===== src/rtl/encoder_pkg.sv =====
// ---------------------------------------------------------------------------
// encoder_pkg
// Shared constants and types for the 8-to-3 handshake request encoder.
//   REQ_N       : number of request lines (8)
//   IDX_W       : width of an encoded index (3)
//   idx_t       : 3-bit request index
//   enc_state_t : grant FSM state (IDLE / HOLD)
//   idxToMask   : converts an index into a one-hot request mask
// Optional feature macro used by the encoder: ENCODER_8_3_HS_ROUND_ROBIN_EN
// ---------------------------------------------------------------------------
package encoder_pkg;

    localparam int REQ_N = 8;
    localparam int IDX_W = 3;

    typedef logic [IDX_W-1:0] idx_t;

    typedef enum logic {
        IDLE,
        HOLD
    } enc_state_t;

    // One-hot mask of the request line selected by idx, used to clear the
    // granted pending bit when the consumer accepts it.
    function automatic logic [REQ_N-1:0] idxToMask(input idx_t idx);
        logic [REQ_N-1:0] mask;
        mask = '0;
        mask[idx] = 1'b1;
        return mask;
    endfunction

endpackage


===== src/rtl/encoder_8_3_hs_prio_find_8.sv =====
// ---------------------------------------------------------------------------
// prio_find_8
// Combinational circular priority finder. Scans vec_i downward starting at
// start_i (start_i, start_i-1, ..., 0, 7, ..., start_i+1) and reports the
// first set bit.
// Ports:
//   vec_i   [7:0] : candidate request vector
//   start_i [2:0] : index examined first
//   found_o       : at least one bit of vec_i is set
//   idx_o   [2:0] : index of the first set bit in scan order (0 if none)
// ---------------------------------------------------------------------------
module prio_find_8
    import encoder_pkg::*;
(
    input  logic [REQ_N-1:0] vec_i,
    input  idx_t             start_i,
    output logic             found_o,
    output idx_t             idx_o
);

    idx_t cand;

    // Walk the scan order from the far end back towards start_i so that the
    // last hit written is the one closest to start_i, i.e. the winner.
    always_comb begin
        found_o = 1'b0;
        idx_o   = '0;
        cand    = '0;
        for (int k = REQ_N - 1; k >= 0; k--) begin
            cand = start_i - idx_t'(k);
            if (vec_i[cand]) begin
                found_o = 1'b1;
                idx_o   = cand;
            end
        end
    end

endmodule


===== src/rtl/encoder_8_3_hs.sv =====
// ---------------------------------------------------------------------------
// encoder_8_3_hs
// Registered 8-to-3 request encoder with a valid/ready output handshake.
// Rising edges on In are captured into a pending register; one pending index
// at a time is presented on Out and its bit is cleared when the consumer
// accepts it (valid && ready at a rising clock edge).
// Ports:
//   clk           : clock, all state changes on the rising edge
//   rst           : synchronous active-high reset
//   E             : capture enable for new request edges
//   In      [7:0] : request lines, a 0->1 transition is one request
//   ready         : consumer accepts Out when valid is high
//   Out     [2:0] : encoded index of the current grant
//   valid         : Out holds an unaccepted grant
//   pending [7:0] : current pending register
// Configuration macro: ENCODER_8_3_HS_ROUND_ROBIN_EN
//   defined   : rotating priority, scan starts just below the last grant
//   undefined : fixed priority, highest index wins
// ---------------------------------------------------------------------------
module encoder_8_3_hs
    import encoder_pkg::*;
(
    input  logic       clk,
    input  logic       rst,
    input  logic       E,
    input  logic [7:0] In,
    input  logic       ready,
    output logic [2:0] Out,
    output logic       valid,
    output logic [7:0] pending
);

    logic [REQ_N-1:0] in_q;
    logic [REQ_N-1:0] pend_q;
    logic [REQ_N-1:0] pend_d;
    logic [REQ_N-1:0] setMask;
    logic [REQ_N-1:0] clrMask;
    logic [REQ_N-1:0] scanVec;
    enc_state_t       state_q;
    idx_t             out_q;
    logic             valid_q;
    logic             handshake;
    idx_t             scanStart;
    logic             found;
    idx_t             foundIdx;

`ifdef ENCODER_8_3_HS_ROUND_ROBIN_EN
    idx_t             last_q;

    // Rotating priority: start just below the previous grant so the line
    // that was just served is examined last. The 3-bit subtraction wraps
    // 0 back to 7, so the reset value of 0 starts the first scan at 7.
    always_comb begin
        scanStart = last_q - idx_t'(1);
    end
`else
    // Fixed priority: always begin the scan at the highest request line.
    always_comb begin
        scanStart = idx_t'(REQ_N - 1);
    end
`endif

    // Next pending value: clear the accepted grant, then OR in new edges so
    // a re-request on the granted line during its handshake is kept. While
    // in HOLD the next grant is chosen from this next value so back-to-back
    // grants see requests arriving in the handshake cycle; from IDLE only
    // the registered pending bits are eligible.
    always_comb begin
        handshake = (state_q == HOLD) && valid_q && ready;
        setMask   = E ? (In & ~in_q) : '0;
        clrMask   = handshake ? idxToMask(out_q) : '0;
        pend_d    = (pend_q & ~clrMask) | setMask;
        scanVec   = (state_q == HOLD) ? pend_d : pend_q;
    end

    prio_find_8 u_prio_find (
        .vec_i   (scanVec),
        .start_i (scanStart),
        .found_o (found),
        .idx_o   (foundIdx)
    );

    // Edge capture, pending register and the grant FSM. Out and valid are
    // registered and only move on an IDLE->HOLD transition or an accepted
    // handshake, so they stay stable while the consumer stalls.
    always_ff @(posedge clk) begin
        if (rst) begin
            in_q    <= '0;
            pend_q  <= '0;
            state_q <= IDLE;
            out_q   <= '0;
            valid_q <= 1'b0;
`ifdef ENCODER_8_3_HS_ROUND_ROBIN_EN
            last_q  <= '0;
`endif
        end else begin
            in_q   <= In;
            pend_q <= pend_d;
            case (state_q)
                IDLE: begin
                    if (found) begin
                        out_q   <= foundIdx;
                        valid_q <= 1'b1;
                        state_q <= HOLD;
`ifdef ENCODER_8_3_HS_ROUND_ROBIN_EN
                        last_q  <= foundIdx;
`endif
                    end else begin
                        valid_q <= 1'b0;
                    end
                end
                HOLD: begin
                    if (handshake) begin
                        if (found) begin
                            out_q   <= foundIdx;
                            valid_q <= 1'b1;
`ifdef ENCODER_8_3_HS_ROUND_ROBIN_EN
                            last_q  <= foundIdx;
`endif
                        end else begin
                            valid_q <= 1'b0;
                            state_q <= IDLE;
                        end
                    end
                end
                default: begin
                    valid_q <= 1'b0;
                    state_q <= IDLE;
                end
            endcase
        end
    end

    assign Out     = out_q;
    assign valid   = valid_q;
    assign pending = pend_q;

endmodule


===== config.mk =====
export PLATFORM = ihp-sg13g2
export DESIGN_NAME = encoder_8_3_hs
export DESIGN_NICKNAME = d
export VERILOG_FILES = /design/src/rtl/encoder_pkg.sv /design/src/rtl/encoder_8_3_hs_prio_find_8.sv /design/src/rtl/encoder_8_3_hs.sv
export SDC_FILE = /design/constraint.sdc
export NUM_CORES = 1
export LEC_CHECK = 0
export ABC_AREA = 1
export BUFFER_PORTS_ARGS = -buffer_cell sg13g2_buf_4
export CORE_UTILIZATION = 60
export CTS_CLUSTER_DIAMETER = 80
export DETAILED_ROUTE_END_ITERATION = 6
export PLACE_DENSITY = 0.82
export SYNTH_ARGS = -nofsm -noshare
export SYNTH_HDL_FRONTEND = slang
export SYNTH_HIERARCHICAL = 1
export SYNTH_SLANG_ARGS = --single-unit

===== constraint.sdc =====
create_clock -name clk -period 2.9 [get_ports clk]
set_clock_uncertainty 0.2 [all_clocks]
set_input_delay 0.435 -clock clk [delete_from_list [all_inputs] [get_ports clk]]
set_output_delay 0.435 -clock clk [all_outputs]
set_load 0.02 [all_outputs]

==> metrics.md, run 1 <==
| Metric | Value |
|---|---|
| Top-area cell type share of the netlist area | `0.318` |
| Tap cells | `0` |
| Drt pass-1 iters | `4` |
| I/O Buffers | `23` |
| Worst skew pair latency | `0.19 ns` |
| Post-synthesis sequential area ratio | `0.318` |
| Slew Limit Fails | `0` |
| # clock sinks | `21` |
| Nets | `359` |
| Yosys reg bits | `21` |
| RSZ-0062 raised after global routing | `false` |
| Post-Syn Area per Cell | `11.2 µm²` |
| Net Sw Power | `0.000202 W` |
| GPL Wtd Cong | `0.474` |
| Top-count cell post-synth | `nand2_1` |
| Placed insts | `340` |
| Share of cells above drive strength 1 | `0.124` |
| Max FO, Critical Path | `8` |
| Die width | `108 µm` |
| Initial Utilization | `0.618` |
| Synthesized instance count | `289` |
| Initial detailed-routing violation count | `152` |
| Sequential Power Share | `0.557` |
| Post-Route Setup TNS | `0 ns` |
| CP Class | `register to register` |
| Core area | `5240 µm²` |
| Clock Tree Root | `buf_4` |
| R2r startpoint | `state_q` |
| Pins over their fanout limit | `0` |
| Post-DP HPWL | `4850 µm` |
| H-tree depth | `2` |
| Hold_ws | `0.0949 ns` |
| Post-synthesis cell type count | `28` |
| Status | `finished, final reports clean` |
| Residual DRC count | `0` |
| Tcrit/Tclk final | `0.798` |
| Critical Path Source | `state_q` |
| Routed Antenna Nets | `0` |
| Post-synth top cells | `nand2_1 (90), nor2_1 (44), inv_1 (35)` |
| Post-synth top area cell | `dfrbpq_1` |
| Worst Setup End Kind | `register` |
| CTS tree | `built` |
| # diodes | `0` |
| WP data required | `2.78 ns` |
| WL/cell | `16.8 µm` |
| Vias in the first global route | `1729` |
| Die Area | `11800 µm²` |
| Ys Warns | `4` |
| Area of the mapped netlist | `3240 µm²` |
| Hold_buf cts | `0` |
| Final Hold Viols | `0` |
| Total routed wirelength | `5830 µm` |
| First-pass GRT wire length | `10100 µm` |
| Combinational power share | `0.263` |
| Area delta synth->final | `16.9%` |
| Fin crit period | `2.31 ns` |
| PwrDens | `201 nW/µm²` |
| Arr. time, crit path | `2.19 ns` |
| Clk pwr share | `0.180` |
| TritonCTS Buffers | `5` |
| Row Count | `19` |
| Clk slew on worst S/H paths | `0.04 ns` |
| Largest net degree at the start of global routing | `20` |
| Hold Crit Start | `state_q` |
| Ports | `24` |
| DR vias | `1819` |
| Initial antenna violation count | `0` |
| Setup-failing EPs final | `0` |
| MaxCap Viol Count | `0` |
| GRT Util Overall | `0.0742` |
| Post-CTS Resized | `0` |
| Switching share of power | `0.265` |
| GRT overflow | `0` |
| Slew @ Worst Pin | `0.220 ns` |
| VDD IR max | `4.01 mV` |
| Final Core Density | `0.723` |
| Min-Delay Path Depth | `1` |
| Hold crit path type | `register to register` |
| Reg2reg path depth | `20` |
| P_leak | `106 nW` |
| Post-Layout Cell Count | `348` |
| Setup Buffers After CTS | `0` |
| Max clock buf depth | `2` |
| Headroom to the max-slew limit | `0.912` |
| FMAX | `432 MHz` |
| Vias per inst | `5.23` |
| Worst Setup Start Kind | `register` |
| Dominant cells by area after synthesis | `dfrbpq_1 (32%), nand2_1 (20%), nor2_1 (9.9%)` |
| Chip height | `108 µm` |
| Int Power | `0.000560 W` |
| Main flop type after synthesis | `dfrbpq_1` |
[registers in the layout, indices dropped and copies added, names as in the netlist]
name / cells
state_q: 1
pending: 8
in_q: 8
valid: 1
Out: 3
[power by group through the flow]
stage / clock (W) / combinational, W / sequential (W)
2_1_floorplan: 0 / 0.000142 / 0.000435
3_3_place_gp: 0 / 0.000190 / 0.000429
3_5_place_dp: 0 / 0.000192 / 0.000429
4_1_cts: 0.000140 / 0.000193 / 0.000425
5_1_grt: 0.000154 / 0.000228 / 0.000426
6_report: 0.000137 / 0.000201 / 0.000424
[layout make-up]
class                   instances  area [µm²]
clock buffers                   5        72.6
clock inverters                 3        16.3
fillers                       283        1450
inverters                      38         223
multi-input cells             223        1860
flip-flops and latches         21        1030
tie cells                      31         225
repair buffers                 27         363
[worst max-delay path: stages (launching register included)]
cell and delay, ns:
dfrbpq_1 0.20, buf_1 0.21, inv_8 0.06, nor2_2 0.12
nand2_1 0.07, nand2_1 0.04, nand2b_1 0.07, nand2_1 0.04
nand2_1 0.08, nand2_1 0.07, nand3_1 0.10, nand2_1 0.06
nor2_1 0.04, a21oi_1 0.07, inv_1 0.08, nor2_1 0.13
nand4_1 0.20, o21ai_1 0.13, inv_1 0.09, nor2_1 0.07
nor3_1 0.04
[cells by family after synthesis]
group / count (synthesis) / share of synthesized area
compound gates: 16 / 0.0482
xor+xnor: 3 / 0.0134
buf+inv: 44 / 0.106
flops: 21 / 0.318
other cells: 1 / 0.00224
simple gates: 204 / 0.512
[metal layers]
| layer | global-route usage | share of wire | vias up | wire (µm) |
|---|---|---|---|---|
| Metal1 | - | - | 989 | - |
| Metal2 | 0.220 | 0.57 | 774 | 3330 |
| Metal3 | 0.0946 | 0.38 | 56 | 2210 |
| Metal4 | 0 | 0.049 | 0 | 286 |
| Metal5 | 0 | 0 | - | 0 |
[metrics by stage]
| step | setup slack (ns) | instance area (µm²) | total power (W) |
|---|---|---|---|
| global placement | 0.568 | 3700 | 0.000619 |
| global route | 0.307 | 3790 | 0.000808 |
| floorplan | 0.839 | 3460 | 0.000576 |
| finish | 0.586 | 3790 | 0.000762 |
| detailed placement | 0.490 | 3700 | 0.000621 |
| CTS | 0.589 | 3790 | 0.000758 |
[final timing paths]
kind | slack (ns) | endpoint
worst min register to register | 0.09 | valid
worst min-delay path | 0.09 | valid
worst max-delay path | 0.59 | Out[2]
worst max register to register | 0.59 | Out[2]
[layout by cell type, fill, tap and decap left out]
| master | instances |
|---|---|
| a21oi_2 | 1 |
| nand2b_1 | 3 |
| nor2_2 | 3 |
| a22oi_1 | 1 |
| buf_1 | 4 |
| dfrbpq_1 | 21 |
| nand2_1 | 90 |
| tiehi | 31 |
| and2_1 | 8 |
| inv_2 | 2 |
| buf_4 | 28 |
| xor2_1 | 1 |
| and3_1 | 2 |
| o21ai_1 | 7 |
| a21oi_1 | 6 |
| nor2_1 | 44 |
| a21o_1 | 1 |
| inv_1 | 38 |
| nor2b_1 | 8 |
| nand2b_2 | 6 |
| xnor2_1 | 2 |
| nand4_1 | 1 |
| nor3_1 | 18 |
| nand2_2 | 2 |
| nand3_1 | 19 |
| inv_8 | 1 |
Power figures use the tool's default switching activity.
==> inputs of run 2 (changes only) <==
Settings changed: ABC_AREA 1 to 0, CORE_ASPECT_RATIO set to 0.7, PLACE_DENSITY 0.82 to 0.81.
Clock period 2.9 ns to 2.21 ns, I/O delays scaled along.
==> metrics.md, run 2 <==
| Metric | Value |
|---|---|
| R2r setup slk | `0.18 ns` |
| Routed Antenna Nets | `0` |
| Headroom to the max-slew limit | `0.914` |
| Post-Syn Area per Cell | `14.9 µm²` |
| Vias per inst | `6.23` |
| Setup-failing EPs final | `0` |
| PwrDens | `279 nW/µm²` |
| Post-synthesis cell type count | `33` |
| Row Count | `16` |
| GRT Util Overall | `0.0833` |
| R2r startpoint | `Out[1]` |
| Ports | `24` |
| Residual DRC count | `0` |
| Nets | `318` |
| Die Area | `12900 µm²` |
| Final Hold Viols | `0` |
| Top-count cell post-synth | `o21ai_1` |
| Max FO, Critical Path | `6` |
| Initial antenna violation count | `0` |
| Hold crit path type | `input port to register` |
| Max clock buf depth | `2` |
| CP Class | `register to register` |
| Commonest non-fill, non-tap cell in the layout | `buf_4` |
| Area of the mapped netlist | `3670 µm²` |
| RSZ-0062 raised after global routing | `false` |
| Int Power | `0.000830 W` |
| GRT overflow | `0` |
| Combinational power share | `0.356` |
| Total routed wirelength | `7470 µm` |
| # diodes | `0` |
| Metal4 wire length | `160 µm` |
| Final instance area | `4140 µm²` |
| Min-Delay Path Depth | `2` |
| Tcrit/Tclk final | `0.918` |
| Clk slew on worst S/H paths | `0.05 ns` |
| Hold Crit Start | `rst` |
| Net Sw Power | `0.000326 W` |
| Share of cells above drive strength 1 | `0.150` |
| Core area | `5630 µm²` |
| Synthesized instance count | `246` |
| WL/cell | `24.3 µm` |
| WL Metal3 | `3670 µm` |
| Tap cells | `0` |
| Post-Route Setup TNS | `0 ns` |
| Worst Hold Path EP | `pending[7]` |
| WP data required | `2.09 ns` |
| Most frequent cells in the layout | `buf_4 (29), tiehi (26), o21ai_1 (26)` |
| DR vias | `1912` |
| Clk pwr share | `0.151` |
| Vias in the first global route | `1950` |
| Area delta synth->final | `12.8%` |
| Worst Setup Start Kind | `register` |
| FMAX | `493 MHz` |
| Reg2reg end | `Out[0]` |
| VDD IR max | `2.49 mV` |
| Largest net degree at the start of global routing | `33` |
| H-tree depth | `2` |
| Arr. time, crit path | `1.90 ns` |
| Initial detailed-routing violation count | `89` |
| Top-area cell type share of the netlist area | `0.280` |
| I/O Buffers | `23` |
| Main flop type after synthesis | `dfrbpq_1` |
| Worst Setup End Kind | `register` |
| Slew @ Worst Pin | `0.216 ns` |
| CTS tree | `built` |
| Status | `finished, final reports clean` |
| P_leak | `118 nW` |
| Dominant cells by area after synthesis | `dfrbpq_1 (28%), mux4_1 (9.3%), o21ai_1 (6.4%)` |
| Post-DP HPWL | `5910 µm` |
| Post-synth top cells | `o21ai_1 (26), nor2b_1 (25), dfrbpq_1 (21)` |
| Drt pass-1 iters | `5` |
| Chip height | `100 µm` |
| Hold_ws | `0.0854 ns` |
| Worst skew pair latency | `0.19 ns` |
| Routed length on Metal2 | `3640 µm` |
| Pins over their fanout limit | `0` |
| Hold_buf cts | `0` |
| Post-synth top area cell | `dfrbpq_1` |
| GPL Wtd Cong | `0.502` |
| First-pass GRT wire length | `12100 µm` |
| Pwr Total | `0.00116 W` |
| TritonCTS Buffers | `5` |
| MaxCap Viol Count | `0` |
| Initial Utilization | `0.652` |
| Clock Tree Root | `buf_4` |
| Post-synthesis sequential area ratio | `0.280` |
| Switching share of power | `0.282` |
| Slew Limit Fails | `0` |
| # clock sinks | `21` |
| Reg2reg path depth | `12` |
| Fin crit period | `2.03 ns` |
| Sequential Power Share | `0.493` |
| Post-DP Area | `4040 µm²` |
| Yosys reg bits | `21` |
| Ys Warns | `4` |
| Die width | `129 µm` |
[run 2: timing repair]
action,in CTS,in global routing
setup buffers,0,2
endpoints found under the setup margin,0,5
resized for setup,0,1
[run 2: critical path, cell delays in order, from the launching register on]
cell and delay, ns:
dfrbpq_1 0.24, nand2b_1 0.14, a22oi_1 0.11, o21ai_1 0.13
mux2_1 0.16, mux2_2 0.16, mux2_2 0.17, o21ai_1 0.10
a21o_1 0.13, a21oi_1 0.07, o21ai_1 0.10, nor2b_1 0.12
mux2_1 0.10
[run 2: layer usage]
metal | vias to the layer above | share of wire | track usage
Metal5 | - | 0 | 0
Metal4 | 0 | 0.021 | 0.00114
Metal3 | 41 | 0.49 | 0.145
Metal2 | 872 | 0.49 | 0.193
Metal1 | 999 | - | -
[run 2: kinds of logic (layout without fill, tap and decap cells)]
group / Yosys count / in the layout / share of synthesized area
xor gates and xnor gates: 5 / 5 / 0.0198
DFF: 21 / 21 / 0.280
muxes: 23 / 23 / 0.165
buffers and inverters: 31 / 67 / 0.104
other: 1 / 26 / 0.00198
and+or+nand+nor: 104 / 104 / 0.259
AOI/OAI and AO/OA: 61 / 61 / 0.169
[run 2: power by group through the flow]
stage	logic (W)	clock network (W)	registers, W
finish	0.000411	0.000175	0.000569
global route	0.000446	0.000195	0.000571
detailed placement	0.000391	0	0.000574
global placement	0.000384	0	0.000573
floorplan	0.000301	0	0.000580
CTS	0.000392	0.000180	0.000568
[run 2: how the worst max path moves through the flow]
stage | startpoint | cells past startpoint | slack, ns | end
floorplan | E | 14 | 0.09 | Out[0]
global placement | ready | 13 | 0.05 | Out[1]
detailed placement | ready | 12 | -0.02 | Out[1]
CTS | Out[2] | 11 | 0.14 | Out[1]
global route | state_q | 12 | 0.006 | Out[1]
finish | Out[1] | 12 | 0.18 | Out[0]
[run 2: layout make-up]
class	instances	area (µm²)
multi-input cells	193	2260
fillers	276	1490
clock inverters	3	16.3
flip-flops and latches	21	1030
repair buffers	44	495
inverters	15	85.3
tie cells	26	189
clock buffers	5	72.6
[run 2: metrics by stage]
| stage | setup WS [ns] | instances | utilization |
|---|---|---|---|
| floorplan | 0.0917 | 271 | - |
| global placement | 0.0520 | 297 | 0.717 |
| detailed placement | -0.0176 | 297 | 0.717 |
| CTS | 0.142 | 305 | 0.733 |
| global route | 0.00581 | 307 | 0.736 |
| finish | 0.182 | 307 | 0.736 |
==> inputs of run 3 (changes only) <==
Settings changed: RECOVER_POWER set to 50.
==> metrics.md, run 3 (synthesized netlist as in run 2, its figures left out) <==
| Metric | Value |
|---|---|
| Metal4 wire length | `202 µm` |
| Worst skew pair latency | `0.19 ns` |
| Slew Limit Fails | `0` |
| Die Area | `12900 µm²` |
| CTS tree | `built` |
| Initial Utilization | `0.652` |
| CP Class | `register to register` |
| Most frequent cells in the layout | `tiehi (26), o21ai_1 (26), buf_1 (26)` |
| Area delta synth->final | `11.4%` |
| # clock sinks | `21` |
| Ports | `24` |
| Total routed wirelength | `7470 µm` |
| Clk slew on worst S/H paths | `0.05 ns` |
| MaxCap Viol Count | `0` |
| Reg2reg end | `Out[1]` |
| Vias per inst | `6.31` |
| P_leak | `119 nW` |
| Setup crit end | `Out[1]` |
| VDD IR max | `3.26 mV` |
| Hold_buf cts | `0` |
| Row Count | `16` |
| Fin crit period | `2.02 ns` |
| TritonCTS Buffers | `5` |
| Nets | `318` |
| Core area | `5630 µm²` |
| R2r startpoint | `state_q` |
| Status | `finished, final reports clean` |
| Crit path depth | `12` |
| Clock Tree Root | `buf_4` |
| WL Metal3 | `3630 µm` |
| Share of cells above drive strength 1 | `0.127` |
| Setup-failing EPs final | `0` |
| Max FO, Critical Path | `5` |
| Routed Antenna Nets | `0` |
| Final Hold Viols | `0` |
| Buffers plus inverters on the worst setup path | `1` |
| R2r setup slk | `0.19 ns` |
| First-pass GRT wire length | `12100 µm` |
| Slew @ Worst Pin | `0.209 ns` |
| CP max stage cell | `mux4_1` |
| Initial antenna violation count | `0` |
| Residual DRC count | `0` |
| GRT Util Overall | `0.0833` |
| Largest net degree at the start of global routing | `33` |
| I/O Buffers | `23` |
| Post-DP HPWL | `5910 µm` |
| CP top delay family | `simple AND/OR/NAND/NOR gates` |
| FMAX | `494 MHz` |
| Pins over their fanout limit | `0` |
| Crit-path max cell delay | `0.26 ns` |
| WP data required | `2.09 ns` |
| Max Used Layer | `Metal5` |
| Post-DP Area | `4040 µm²` |
| Hold crit path type | `input port to register` |
| Critical Path Source | `state_q` |
| # diodes | `0` |
| Arr. time, crit path | `1.90 ns` |
| WL/cell | `24.3 µm` |
| RSZ-0062 raised after global routing | `false` |
| GPL Wtd Cong | `0.502` |
| Reg2reg path depth | `12` |
| CP Cell Sequence | `nand4_1 -> buf_1 -> o21ai_1 -> nand2_1 -> mux4_1 -> o21ai_1 -> a22oi_1 -> a21oi_1 -> nand4_1 -> nand3_1 -> nor2b_1 -> mux2_1` |
| Routed length on Metal2 | `3610 µm` |
| Final Core Density | `0.727` |
| PwrDens | `281 nW/µm²` |
| Hold_ws | `0.0868 ns` |
| Final instance area | `4090 µm²` |
| Worst Setup Start Kind | `register` |
| H-tree depth | `2` |
| Drt pass-1 iters | `4` |
| Initial detailed-routing violation count | `89` |
| Max clock buf depth | `2` |
| Headroom to the max-slew limit | `0.917` |
| Vias in the first global route | `1950` |
| DR vias | `1937` |
| Die width | `129 µm` |
| Worst Setup End Kind | `register` |
| Tcrit/Tclk final | `0.915` |
| Chip height | `100 µm` |
| GRT overflow | `0` |
| Tap cells | `0` |
## run 3: cell types whose count changed in the layout (fill, tap and decap cells not counted)
cell and delta:
buf_4 -7, buf_1 +7
## run 3: worst register-to-register path, stage by stage, from the launching register on
cell and delay, ns:
dfrbpq_1 0.22, nand4_1 0.15, buf_1 0.11, o21ai_1 0.13
nand2_1 0.10, mux4_1 0.26, o21ai_1 0.12, a22oi_1 0.08
a21oi_1 0.13, nand4_1 0.14, nand3_1 0.07, nor2b_1 0.10
mux2_1 0.10
## run 3: repair_timing
action,in CTS,in global routing
setup endpoints to repair,0,5
setup buffers,0,2
resized for setup,0,1
## run 3: layout make-up
| cell class | count | area (µm²) |
|---|---|---|
| Tie cell | 26 | 189 |
| Timing Repair Buffer | 44 | 445 |
| Clock buffer | 5 | 72.6 |
| Fill cell | 280 | 1540 |
| Sequential cell | 21 | 1030 |
| Inverter | 15 | 85.3 |
| Clock inverter | 3 | 16.3 |
| Multi-Input combinational cell | 193 | 2260 |
## run 3: report_power, final
| part | internal, W | switching, W | total (W) |
|---|---|---|---|
| combinational | 0.000187 | 0.000218 | 0.000405 |
| clock | 0.0000874 | 0.0000877 | 0.000175 |
| sequential | 0.000550 | 0.0000184 | 0.000569 |
| total | 0.000825 | 0.000324 | 0.00115 |
## run 3: worst min-delay path by stage
stage	from	endpoint	slack [ns]	cells after the start
after global routing	In[5]	in_q[5]	0.08	2
final	In[5]	in_q[5]	0.09	2
after global placement	in_q[6]	pending[6]	0.12	3
after CTS	rst	pending[7]	0.08	2
after detailed placement	in_q[4]	pending[4]	0.13	3
after floorplan	in_q[4]	pending[4]	0.11	3
## run 3: stage by stage
step	worst slack (ns)	setup TNS (ns)	instances	total power, W
global placement	0.0520	0	297	0.000958
detailed placement	-0.0176	-0.0507	297	0.000965
finish	0.188	0	307	0.00115
global route	0.00581	0	307	0.00121
floorplan	0.0917	0	271	0.000881
CTS	0.142	0	305	0.00114
## run 3: per-layer routing
layer   up-vias  track usage
Metal2      875        0.193
Metal4        2      0.00114
Metal5        -            0
Metal1      997            -
Metal3       63        0.145
